## src/rtl/flash_pattern_seq.sv

```systemverilog
// Flash pattern sequencer: writes seed+i to base+i for count bytes,
// then optionally reads back and counts mismatches.
module flash_pattern_seq #(
  parameter int TIMEOUT_CYCLES = 50000,
  parameter bit VERIFY         = 1'b1
) (
  input  logic       CLK_50MHZ,
  input  logic       rst,
  input  logic       start,
  input  logic [7:0] base_addr,
  input  logic [7:0] count,
  input  logic [7:0] seed,
  output logic [7:0] addr,
  output logic [7:0] data,
  input  logic [7:0] data_rd,
  output logic       direction_rw,
  output logic       do_rw,
  input  logic       done,
  output logic       busy,
  output logic       pass,
  output logic       fail,
  output logic       timeout,
  output logic [7:0] err_count,
  output logic [7:0] first_err_addr
);

  localparam int WDW = $clog2(TIMEOUT_CYCLES) + 1;
  localparam logic [WDW-1:0] WD_MAX =
    WDW'(TIMEOUT_CYCLES - 1);

  typedef enum logic [2:0] {
    IDLE,
    WR_REQ,
    WR_GAP,
    RD_REQ,
    RD_GAP,
    FINISH
  } state_t;

  state_t         state_q, state_d;
  logic [7:0]     base_q, last_q, seed_q, idx_q;
  logic [WDW-1:0] wd_q;
  logic           pass_q, fail_q, to_q;
  logic [7:0]     err_q, ferr_q;

  logic in_req, wd_exp, at_last, mismatch, gap_fin;

  assign in_req   = (state_q == WR_REQ) ||
                    (state_q == RD_REQ);
  assign wd_exp   = (wd_q == WD_MAX);
  assign at_last  = (idx_q == last_q);
  assign addr     = base_q + idx_q;
  assign data     = seed_q + idx_q;
  assign mismatch = (data_rd != data);

  always_comb begin
    state_d = state_q;
    unique case (state_q)
      IDLE:
        if (start) state_d = WR_REQ;
      WR_REQ:
        if (done)        state_d = WR_GAP;
        else if (wd_exp) state_d = FINISH;
      WR_GAP:
        if (!at_last)    state_d = WR_REQ;
        else if (VERIFY) state_d = RD_REQ;
        else             state_d = FINISH;
      RD_REQ:
        if (done)        state_d = RD_GAP;
        else if (wd_exp) state_d = FINISH;
      RD_GAP:
        if (at_last) state_d = FINISH;
        else         state_d = RD_REQ;
      FINISH:
        state_d = IDLE;
      default:
        state_d = IDLE;
    endcase
  end

  // Normal completion out of a gap state; timeouts set flags directly
  assign gap_fin = (state_d == FINISH) &&
                   ((state_q == WR_GAP) ||
                    (state_q == RD_GAP));

  always_comb begin
    do_rw        = in_req;
    direction_rw = (state_q == RD_REQ) ||
                   (state_q == RD_GAP);
    busy         = (state_q != IDLE) &&
                   (state_q != FINISH);
  end

  assign pass           = pass_q;
  assign fail           = fail_q;
  assign timeout        = to_q;
  assign err_count      = err_q;
  assign first_err_addr = ferr_q;

  always_ff @(posedge CLK_50MHZ) begin
    if (rst) begin
      state_q <= IDLE;
      base_q  <= '0;
      last_q  <= '0;
      seed_q  <= '0;
      idx_q   <= '0;
      wd_q    <= '0;
      pass_q  <= 1'b0;
      fail_q  <= 1'b0;
      to_q    <= 1'b0;
      err_q   <= '0;
      ferr_q  <= '0;
    end else begin
      state_q <= state_d;
      unique case (state_q)
        IDLE: begin
          if (start) begin
            base_q <= base_addr;
            last_q <= count - 8'd1;
            seed_q <= seed;
            idx_q  <= '0;
            wd_q   <= '0;
            pass_q <= 1'b0;
            fail_q <= 1'b0;
            to_q   <= 1'b0;
            err_q  <= '0;
            ferr_q <= '0;
          end
        end
        WR_REQ, RD_REQ: begin
          if (done) begin
            wd_q <= '0;
            if (state_q == RD_REQ && mismatch) begin
              if (err_q == 8'd0)  ferr_q <= addr;
              if (err_q != 8'hFF) err_q  <= err_q + 8'd1;
            end
          end else if (wd_exp) begin
            wd_q   <= '0;
            to_q   <= 1'b1;
            fail_q <= 1'b1;
            pass_q <= 1'b0;
          end else begin
            wd_q <= wd_q + WDW'(1);
          end
        end
        WR_GAP, RD_GAP: begin
          if (at_last) idx_q <= '0;
          else         idx_q <= idx_q + 8'd1;
        end
        default: ;
      endcase
      if (gap_fin) begin
        pass_q <= (err_q == 8'd0) && !to_q;
        fail_q <= (err_q != 8'd0) || to_q;
      end
    end
  end

endmodule

```

## config.mk

```make
export PLATFORM = ihp-sg13g2
export DESIGN_NAME = flash_pattern_seq
export DESIGN_NICKNAME = d
export VERILOG_FILES = /design/src/rtl/flash_pattern_seq.sv
export SDC_FILE = /design/constraint.sdc
export NUM_CORES = 1
export LEC_CHECK = 0
export BUFFER_PORTS_ARGS = -buffer_cell sg13g2_buf_2
export CORE_UTILIZATION = 50
export DETAILED_ROUTE_END_ITERATION = 16
export GPL_ROUTABILITY_DRIVEN = 0
export HOLD_SLACK_MARGIN = 0.06
export PLACE_DENSITY = 0.83
export SETUP_SLACK_MARGIN = 0.05
export SKIP_LAST_GASP = 1
export SLEW_MARGIN = 20
export SYNTH_ARGS = -nofsm -noshare
export SYNTH_HDL_FRONTEND = slang
export SYNTH_SLANG_ARGS = --single-unit
```

## constraint.sdc

```tcl
create_clock -name CLK_50MHZ -period 1.8 [get_ports CLK_50MHZ]
set_input_delay 0.18 -clock CLK_50MHZ [delete_from_list [all_inputs] [get_ports CLK_50MHZ]]
set_output_delay 0.18 -clock CLK_50MHZ [all_outputs]
set_load 0.02 [all_outputs]
```

# ---- Yosys cells after proc, flatten, opt, wreduce, memory -nomap -nowiden
# Cells that the tools add are included.
dict set report op_classes {
  n_addsub 6
  mul 0
  n_div 0
  magnitude_cmp 0
  n_eq_ne 20
  n_shift 0
  muxes 31
  bitwise_logic 0
  reduce_logical 25
}
# operator n
set op_table {}
lappend op_table {{$mux W8} 8}
lappend op_table {{$mux W17} 3}
lappend op_table {{$pmux W8 S2} 3}
lappend op_table {{$pmux W17 S2} 1}
lappend op_table {{$add A17 B1 Y17 const B} 1}
lappend op_table {{$eq A17 B16 Y1 const B} 1}
lappend op_table {{$add A8 B1 Y8 const B} 2}
lappend op_table {{$add A8 B8 Y8} 2}
lappend op_table {{$mux W3} 5}
lappend op_table {{$pmux W3 S5} 1}
lappend op_table {{$ne A2 B2 Y1 const B} 7}
lappend op_table {{$ne A3 B3 Y1 const B} 4}
lappend op_table {{$reduce_and A5 Y1} 2}
lappend op_table {{$eq A8 B8 Y1} 1}
lappend op_table {{$logic_not A8 Y1} 1}
lappend op_table {{$ne A8 B8 Y1} 1}
lappend op_table {{$ne A8 B8 Y1 const B} 1}
lappend op_table {{$reduce_and A4 Y1} 2}
lappend op_table {{$reduce_bool A8 Y1} 1}
lappend op_table {{$sub A8 B1 Y8 const B} 1}
lappend op_table {{$mux W1} 7}
lappend op_table {{$eq A3 B2 Y1 const B} 2}
lappend op_table {{$eq A3 B3 Y1 const B} 2}
lappend op_table {{$reduce_and A2 Y1} 3}
lappend op_table {{10 further kinds} 20}
dict set report totals {
  register_bits 71
  latchBits 0
  ramBits 0
  mem_bits_ro 0
  input_bits 36
  output_inout_bits 38
  word_cells 93
  n_memories 0
}

# ---- Depth between registers and ports, before layout
# Gate-level depths: netlist of the first run.
dict set report depth {
  depth_word 8
  ltp_mapped 13
  mapped_depth_nobuf 9
}

# ---- Worst setup path before layout of the first run
# OpenSTA, ideal clock, no wires.
dict set report synth_path {
  path_type {register to register}
  start {register idx_q[0]}
  end {register err_q[0], in the netlist err_count[0]}
  setup_ps 139
  t_arrival_ps 1600
  required_time_ps 1661
  path_slack_ps 62
  stages_incl_launch_ff 13
  path_buffers 3
  period_less_slack_ps 1738
  path_cell_list {dfrbpq_1 -> buf_16 -> and2_1 -> buf_4 -> a221oi_1 -> a21o_2 -> nor2_2 -> a22oi_1 -> xnor2_1 -> nand3_1 -> buf_4 -> nand4_1 -> a221oi_1}
}
dict set report synth_between {
  elab_chain_len 5
}
# element line_no
set synth_rtl {}
lappend synth_rtl {{start: declaration} 41} ;# logic [7:0] base_q, last_q, seed_q, idx_q;
lappend synth_rtl {{start signal: assignment} 148} ;# else idx_q <= idx_q + 8'd1;
lappend synth_rtl {{$add A8 B8 Y8} 53} ;# assign data = seed_q + idx_q;
lappend synth_rtl {{$ne A8 B8 Y1} 54} ;# assign mismatch = (data_rd != data);
lappend synth_rtl {{$logic_and A1 B1 Y1} 133} ;# if (state_q == RD_REQ && mismatch) begin
lappend synth_rtl {{$ne A2 B2 Y1 (no line)} n/a}
lappend synth_rtl {{$reduce_and A5 Y1 (no line)} n/a}
lappend synth_rtl {{end signal: assignment} 135} ;# if (err_q != 8'hFF) err_q <= err_q + 8'd1;
lappend synth_rtl {{end: declaration} 44} ;# logic [7:0] err_q, ferr_q;
# Every way passes these cells.
# A chain may end at the register's enable or synchronous reset.

# ---- Final worst setup path of the first run
dict set report layout_path {
  start {register idx_q[1]}
  end {output addr[7]}
}
dict set report layout_between {
  elab_chain_len 1
}
# element line_no
set layout_rtl {}
lappend layout_rtl {{$add A8 B8 Y8} 52} ;# assign addr = base_q + idx_q;
lappend layout_rtl {{end: declaration} 13} ;# output logic [7:0] addr,
# Every way passes these cells.

==> results.toml, run 1 <==
[outcome]
status = "complete, but fails checks"
violations = "max-fanout violations, negative setup slack"

[synthesis]
synth_area_leader_cell = "dfrbpq_1"
synth.most_common_cell = "dfrbpq_1"
synthTopCellsByCount = "71 x dfrbpq_1, 65 x nand2_1, 60 x nor2_1"
ys_seq_area_frac = 0.387
ys.flop_type = "dfrbpq_1"
synthXorXnorAreaFrac = 0.118
yosysTopAreaCellShare = 0.387
synth-compound-area-share = 0.146
synth_area_leaders = "dfrbpq_1 39%, xnor2_1 6.6%, a21oi_1 5.7%"
avgSynthCellArea_um2 = 14.3
yosys_register_bits = 71
post_synth_inst_count = 631
synth_area_um2 = 9000
yosys-mux-area-fraction = 0.0121
ys_warn_count = 1
synthSimpleGateAreaFrac = 0.270
synth_cell_types = 36
synth_comb_area_leader = "simple AND/OR/NAND/NOR gates"

[cts]
cts_htree_levels = 4
clk_pin_slew_ns = 0.03
cts-root-buf = "buf_4"
cts_made_buffers = 17
clkLatencyLatePin_ns = 0.34
cts.sinks = 71
cts_buffer_depth = 2
cts_tree = "done"

[sta]
max_slew_margin = 0.856
worst_slew_pin_slew_ns = 0.362
finalCritPeriodShare = 1.09
setup_slack_ns = -0.170
drv_fanout = 1
maxSlewViolCount = 0
setup_viol = 21
max_freq_ghz = 0.508
fin_crit_ns = 1.97
hold_viol = 0
skew_ns = 0.00857
rsz0062_at_grt = "yes"

[finish]
nets = 899
utilization = 0.653
diodes = 0
stdcell_area_um2 = 11500
areaGrowthSynthToFinish_pct = 28.1
drive_gt1_frac = 0.171

[global_route]
grt_pass1_wl_mm = 32.0
grt_overflow = 0
antenna_found_initial = 0
grt_max_degree = 17
track_usage = 0.0978
grt_pass1_vias = 5003

[critical_path]
critPathLaunch = "idx_q[1]"
worst-setup-path-type = "reg2out"
cp.arrival_ns = 1.79
crit_fanout = 6
end_kind = "output pin"
rr_startpoint = "idx_q[1]"
startpoint_type = "register"
required_ns = 1.62

[floorplanning]
die_x_um = 169
taps = 0
ios = 74
num_rows = 35
dieHeight_um = 169
start_util = 0.510
dieArea_um2 = 28600
core_um2 = 17700

[hold_path]
hp-start = "count[3]"
hold_path_class = "in2reg"

[drt]
wl_mm = 20.8
metal4WireLength_mm = 1.54
drt_iter0_drc = 380
drcViolationCount = 0
route.metal3.wl_mm = 8.16
wl_metal2_mm = 11.1
antenna_left = 0
viasPerCell = 6.08
vias = 5288
wl_per_cell_um = 23.9
first_pass_iters = 5

[place]
placement.cell_area_um2 = 10200
io_buffers = 73
hpwl_mm = 15.3
pre_cts_ws_ns = -0.119

[power_and_ir_drop]
p_per_area_nw_per_um2 = 334
ir_worst_vdd_v = 0.0134
p_leak_uw = 0.460

[job]
drv_cap = 0
-- worst max-delay path: stages, from the launching register on --
cell,delay [ns]
dfrbpq_2,0.22
buf_8,0.09
or2_1,0.12
a221oi_1,0.21
buf_2,0.16
nor4_2,0.06
nor3_2,0.14
nor2_1,0.07
o21ai_1,0.13
xnor2_1,0.13
buf_2,0.13
-- state kept, by name (all words and copies together) (netlist names), 3 cells and up --
name,flops
idx_q,8
err_count,8
last_q,8
wd_q,17
state_q,3
base_q,8
first_err_addr,8
seed_q,8
-- where the power goes --
part	switching [uW]	internal (uW)	total, uW
Sequential	34.0	2200	2230
Combinational	279	204	483
Clock	448	685	1130
-- worst paths after layout --
path / end / slack (ns) / cells after the start
setup / recovery: addr[7] / -0.17 / 10
hold / removal: last_q[3] / 0.08 / 3
setup reg to reg: first_err_addr[6] / -0.14 / 12
hold reg to reg: seed_q[7] / 0.31 / 2
-- layout by cell type, fill, tap and decap left out, types with 21 or more instances in the layout --
cell type / count
dfrbpq_1: 66
or2_1: 21
xnor2_1: 41
xor2_1: 32
a21oi_1: 51
inv_1: 30
buf_2: 90
buf_8: 27
tiehi: 71
nand2_1: 63
buf_1: 72
nor2_1: 60
o21ai_1: 41
-- repair_timing --
action | CTS | global route
gates cloned | 0 | 0
endpoints found under the hold margin | 20 | 1
hold buffers | 18 | 1
setup endpoints to repair | 21 | 25
pin swaps | 24 | 15
gates resized for setup | 33 | 20
setup buffers | 31 | 13
-- metal layers --
metal,vias up,part of all wire,GRT usage
Metal5,-,0.00072,0
Metal2,2402,0.53,0.273
Metal4,5,0.074,0.00463
Metal3,266,0.39,0.131
Metal1,2615,-,-
-- area by class of cell --
| type | instances | area (um2) |
|---|---|---|
| clock inverters | 9 | 49.0 |
| inverters | 22 | 125 |
| multi-input cells | 485 | 5010 |
| repair buffers | 195 | 1950 |
| tie cells | 71 | 515 |
| clock buffers | 17 | 392 |
| flip-flops and latches | 71 | 3490 |
| fillers | 853 | 6130 |
-- logic make-up (layout without fill, tap and decap cells) --
kind of cell	count (synthesis)	in the layout
AO/OA/AOI/OAI	131	131
XOR/XNOR	73	73
buffers and inverters	74	243
flip-flops	71	71
multiplexers	6	6
other	1	71
AND/OR/NAND/NOR	275	275
-- through the flow --
| step | std cells | TNS (ns) | total power, uW | hold slack [ns] |
|---|---|---|---|---|
| finish | 870 | -2.01 | 3850 | 0.0773 |
| global route | 870 | -4.32 | 3980 | 0.0628 |
| CTS | 863 | -0.117 | 3840 | 0.0650 |
| detailed placement | 789 | -1.19 | 2670 | 0.305 |
| global placement | 789 | -0.00106 | 2650 | 0.291 |
| floorplan | 701 | 0 | 2530 | 0.283 |
No activity file was read; power rests on OpenSTA's default activity.
==> run 2, diff against run 1 <==
--- a/config.mk
+++ b/config.mk
@@ -5,12 +5,12 @@
 export SDC_FILE = /design/constraint.sdc
 export NUM_CORES = 1
 export LEC_CHECK = 0
-export BUFFER_PORTS_ARGS = -buffer_cell sg13g2_buf_2
+export BUFFER_PORTS_ARGS = -buffer_cell sg13g2_buf_4
 export CORE_UTILIZATION = 50
 export DETAILED_ROUTE_END_ITERATION = 16
 export GPL_ROUTABILITY_DRIVEN = 0
 export HOLD_SLACK_MARGIN = 0.06
-export PLACE_DENSITY = 0.83
+export PLACE_DENSITY = 0.84
 export SETUP_SLACK_MARGIN = 0.05
 export SKIP_LAST_GASP = 1
 export SLEW_MARGIN = 20
==> run 2 against run 1 <==
The flow still finishes with violations (max-fanout violations, negative setup slack). Global-route usage grew 0.27 points. Core utilization grew 2.4 points. Critical path depth is the same. Critical endpoint is now addr[5]. Highest routed layer unchanged.
==> results.toml, run 2 (synthesized netlist as in run 1, its figures left out) <==
[finish]
regArea_um2 = 3490
fillCellCount = 843
diodes = 0
layout_commonest_cell = "buf_1"
stdcell_area_um2 = 12000
layout_common_cells = "79 x buf_1, 77 x buf_4, 71 x tiehi"
areaGrowthSynthToFinish_pct = 32.9
drive_gt1_frac = 0.171
multi_input_area_um2 = 5040
largest_register_ffs = 17
largest_register = "wd_q"
nets = 906

[critical_path]
r2r_cells = 14
end_kind = "output pin"
rr_startpoint = "idx_q[1]"
crit_fanout = 5
r2r_slack_ns = -0.10
required_ns = 1.62
worst-setup-path-type = "reg2out"
cp.arrival_ns = 1.74
cp_common_cell = "buf_2"
startpoint_type = "register"
max_stage_delay_ns = 0.21
rr_endpoint = "err_count[2]"
cp_slowest_cell = "dfrbpq_2"
crit_chain = "buf_8 > or2_1 > a221oi_1 > buf_2 > buf_1 > nor3_2 > buf_2 > o21ai_1 > xnor2_1 > buf_4"

[place]
io_buffers = 73
hpwl_mm = 15.3
placement.cell_area_um2 = 10600

[global_route]
grt_pass1_wl_mm = 33.4
track_usage = 0.100
grt_max_degree = 17
grt_overflow = 0
grt_pass1_vias = 5205
antenna_found_initial = 0

[drt]
route.metal3.wl_mm = 8.09
wl_per_cell_um = 23.8
first_pass_iters = 4
wl_mm = 20.9
drcViolationCount = 0
metal4WireLength_mm = 1.65
wl_metal2_mm = 11.1
drt_iter0_drc = 375
viasPerCell = 6.02
antenna_left = 0
vias = 5281

[power_and_ir_drop]
ir_worst_vdd_v = 0.00747
p_total_uw = 3890
p_per_area_nw_per_um2 = 326
p_leak_uw = 0.440

[floorplanning]
die_x_um = 169
num_rows = 35
dieArea_um2 = 28600
ios = 74
dieHeight_um = 169
core_um2 = 17700
start_util = 0.510
taps = 0

[sta]
rsz0062_at_grt = "yes"
timing.hold.ws_ns = 0.0893
max_freq_ghz = 0.520
fin_crit_ns = 1.92
worst_slew_pin_slew_ns = 0.352
skew_ns = 0.0122
max_slew_margin = 0.859
maxSlewViolCount = 0
setup_slack_ns = -0.121
finalCritPeriodShare = 1.07
setup_viol = 19
drv_fanout = 1
hold_viol = 0
finalSetupTns_ns = -1.45

[outcome]
violations = "max-fanout violations, negative setup slack"
status = "complete, but fails checks"

[hold_path]
hold-path-endpoint = "last_q[1]"
hold_path_class = "in2reg"
hold_path_depth = 4
hp-start = "count[1]"

[cts]
cts_htree_levels = 4
cts-root-buf = "buf_4"
clkLatencyLatePin_ns = 0.34
cts_made_buffers = 17
cts_buffer_depth = 2
cts_tree = "done"
clk_pin_slew_ns = 0.03
cts.sinks = 71

[job]
drv_cap = 0
-- run 2: changes by cell type in the layout (fill, tap and decap cells not counted), moves of 2 or more --
cell           change
buf_1              +7
buf_2             -71
buf_4             +73
buf_8              -4
dlygate4sd3_1      +2
nor2_1             -2
nor2_2             +2
nor4_1             -2
nor4_2             +2
-- run 2: routing by layer --
layer / global-route usage / share of wire / up-vias
Metal2: 0.273 / 0.53 / 2391
Metal3: 0.137 / 0.39 / 274
Metal1: - / - / 2610
Metal4: 0.00942 / 0.079 / 6
Metal5: 0 / 0.0018 / -
-- run 2: what timing repair did --
action                                  4_1_cts  5_1_grt
hold buffers                                 19        2
pin swaps                                    32       20
endpoints found under the setup margin       19       29
resized for setup                            41        9
cloned                                        0        0
endpoints found under the hold margin        20        2
setup buffers                                40        9
-- run 2: final cells by class --
type,instances,area share
clock buffer,17,0.0328
clock inverter,9,0.00410
inverter,22,0.0100
multi-input combinational,485,0.421
sequential,71,0.292
tie,71,0.0431
timing repair buffer,202,0.197
-- run 2: critical path: cells and delay by family (launching register included) --
| family | cells | cell delay (ns) |
|---|---|---|
| AO/OA/AOI/OAI | 2 | 0.31 |
| XOR/XNOR | 1 | 0.17 |
| buffers and inverters | 5 | 0.55 |
| flip-flops | 1 | 0.21 |
| AND/OR/NAND/NOR | 2 | 0.17 |
-- run 2: through the flow --
step / std cells / worst slack, ns / utilization
6_report: 877 / -0.121 / 0.677
5_1_grt: 877 / -0.225 / 0.677
4_1_cts: 873 / -0.0414 / 0.673
3_5_place_dp: 789 / -0.0707 / 0.600
3_3_place_gp: 789 / 0.0203 / 0.600
2_1_floorplan: 701 / 0.0615 / -
-- run 2: worst max-delay path by stage --
stage | slack [ns] | to | start
6_report | -0.12 | addr[5] | idx_q[1]
5_1_grt | -0.22 | addr[5] | idx_q[0]
4_1_cts | -0.04 | addr[7] | idx_q[1]
3_5_place_dp | -0.07 | err_count[0] | seed_q[1]
3_3_place_gp | 0.02 | err_count[5] | idx_q[1]
2_1_floorplan | 0.06 | err_count[0] | idx_q[0]
-- run 2: report_power, final --
group,internal [uW],total [uW],switching [uW]
Combinational,235,518,284
Clock,684,1140,458
Sequential,2200,2230,35.4
Total,3120,3890,777
==> run 3, diff against run 2 <==
--- a/config.mk
+++ b/config.mk
@@ -6,6 +6,7 @@
 export NUM_CORES = 1
 export LEC_CHECK = 0
 export BUFFER_PORTS_ARGS = -buffer_cell sg13g2_buf_4
+export CORE_MARGIN = 20
 export CORE_UTILIZATION = 50
 export DETAILED_ROUTE_END_ITERATION = 16
 export GPL_ROUTABILITY_DRIVEN = 0
==> constraint.sdc (replaced) <==
create_clock -name CLK_50MHZ -period 1.8 [get_ports CLK_50MHZ]
set_input_delay 0.18 -clock CLK_50MHZ [delete_from_list [all_inputs] [get_ports CLK_50MHZ]]
set_output_delay 0.18 -clock CLK_50MHZ [all_outputs]
set_load 0.05 [all_outputs]
==> run 3 against run 2 <==
The run still ends with max-fanout violations, negative setup slack unresolved. Critical endpoint is now addr[7]. Setup slack got worse by 0.069 ns. Highest routed layer unchanged. Total power increased by 2.0%. Critical path type unchanged. Worst hold slack got worse by 0.018 ns. Combinational power increased by 12%. Final area increased by 1.3%. Global-route usage decreased by 0.58 points. Sequential power about the same. Cell count unchanged. Via count increased by 2.7%.
==> results.toml, run 3 (synthesized netlist as in run 1, its figures left out) <==
[global_route]
grt_overflow = 0
antenna_found_initial = 0
grt_pass1_wl_mm = 33.4
grt_max_degree = 17
track_usage = 0.0947
grt_pass1_vias = 4998

[floorplanning]
dieHeight_um = 174
die_x_um = 174
taps = 0
num_rows = 34
start_util = 0.523
dieArea_um2 = 30300
core_um2 = 17200
ios = 74

[hold_path]
hp-start = "count[3]"
hold-path-endpoint = "last_q[3]"
hold_path_class = "in2reg"
hold_path_depth = 3

[sta]
maxSlewViolCount = 0
max_freq_ghz = 0.502
worst_slew_pin_slew_ns = 0.360
max_slew_margin = 0.856
fin_crit_ns = 1.99
rsz0062_at_grt = "yes"
drv_fanout = 1
hold_viol = 0
setup_viol = 23
skew_ns = 0.00594
setup_slack_ns = -0.190
finalCritPeriodShare = 1.11

[critical_path]
rr_startpoint = "idx_q[1]"
required_ns = 1.62
startpoint_type = "register"
r2r_cells = 15
rr_endpoint = "first_err_addr[3]"
end_kind = "output pin"
cp.arrival_ns = 1.81
crit_fanout = 3
worst-setup-path-type = "reg2out"
r2r_slack_ns = -0.19

[cts]
clkLatencyLatePin_ns = 0.34
cts_htree_levels = 4
clk_pin_slew_ns = 0.03
cts-root-buf = "buf_4"
cts_tree = "done"
cts_made_buffers = 17
cts.sinks = 71
cts_buffer_depth = 2

[drt]
vias = 5425
drcViolationCount = 0
wl_metal2_mm = 11.2
metal4WireLength_mm = 2.39
first_pass_iters = 5
wl_mm = 22.4
viasPerCell = 6.19
route.metal3.wl_mm = 8.76
drt_iter0_drc = 421
antenna_left = 0
wl_per_cell_um = 25.5

[power_and_ir_drop]
ir_worst_vdd_v = 0.00379
p_leak_uw = 0.418
p_per_area_nw_per_um2 = 328

[finish]
drive_gt1_frac = 0.181
largest_register = "wd_q"
largest_register_ffs = 17
layout_commonest_cell = "buf_1"
nets = 906
diodes = 0
multi_input_area_um2 = 5060
utilization = 0.704
layout_common_cells = "81 x buf_1, 71 x tiehi, 67 x buf_4"
regArea_um2 = 3490
fillCellCount = 742
stdcell_area_um2 = 12100
areaGrowthSynthToFinish_pct = 34.6

[place]
placement.cell_area_um2 = 10600
hpwl_mm = 15.2
io_buffers = 73

[job]
drv_cap = 0

[outcome]
status = "complete, but fails checks"
violations = "max-fanout violations, negative setup slack"
## run 3: metrics by stage
step            TNS, ns  worst slack (ns)  total power, uW  hold WS (ns)  cells
2_1_floorplan    -0.346           -0.0487             2570         0.283    701
5_1_grt           -5.65            -0.310             4100        0.0660    877
6_report          -3.16            -0.190             3970        0.0712    877
4_1_cts          -0.823            -0.106             3930        0.0608    862
3_3_place_gp   -0.00259          -0.00259             2730         0.294    788
3_5_place_dp     -0.851            -0.105             2740         0.302    788
## run 3: critical path, stage by stage (launching register included)
cell,delay [ns]
dfrbpq_2,0.20
buf_8,0.08
or2_1,0.12
a221oi_1,0.19
buf_2,0.15
nor4_2,0.06
nor3_2,0.19
nor2_2,0.06
o21ai_1,0.13
xnor2_1,0.17
buf_8,0.13
## run 3: how the worst max path moves through the flow
stage	from	end	slack, ns	cells past startpoint
finish	idx_q[1]	addr[7]	-0.19	10
global route	idx_q[3]	addr[7]	-0.31	10
CTS	idx_q[1]	addr[7]	-0.11	10
detailed placement	seed_q[1]	err_count[7]	-0.11	12
global placement	idx_q[1]	err_count[7]	-0.003	12
floorplan	idx_q[0]	first_err_addr[5]	-0.05	11
## run 3: routing by layer
layer	global-route usage	share of wire
Metal2	0.255	0.50
Metal3	0.130	0.39
Metal4	0.0101	0.11
Metal5	0	0.00071
## run 3: what timing repair did
action | 4_1_cts | 5_1_grt
hold buffers | 18 | 1
gates cloned | 0 | 0
pin swaps | 30 | 32
resized for setup | 33 | 34
endpoints found under the hold margin | 18 | 1
endpoints found under the setup margin | 23 | 28
setup buffers | 31 | 16
## run 3: area by class of cell
class                      count  share of cell area
sequential                    71               0.288
inverter                      22              0.0103
clock inverter                 9             0.00404
tie                           71              0.0425
multi-input combinational    485               0.417
clock buffer                  17              0.0323
timing repair buffer         202               0.205
## run 3: power by group
| part | switching [uW] | internal (uW) |
|---|---|---|
| clock network | 473 | 685 |
| registers | 35.0 | 2200 |
| logic | 331 | 250 |
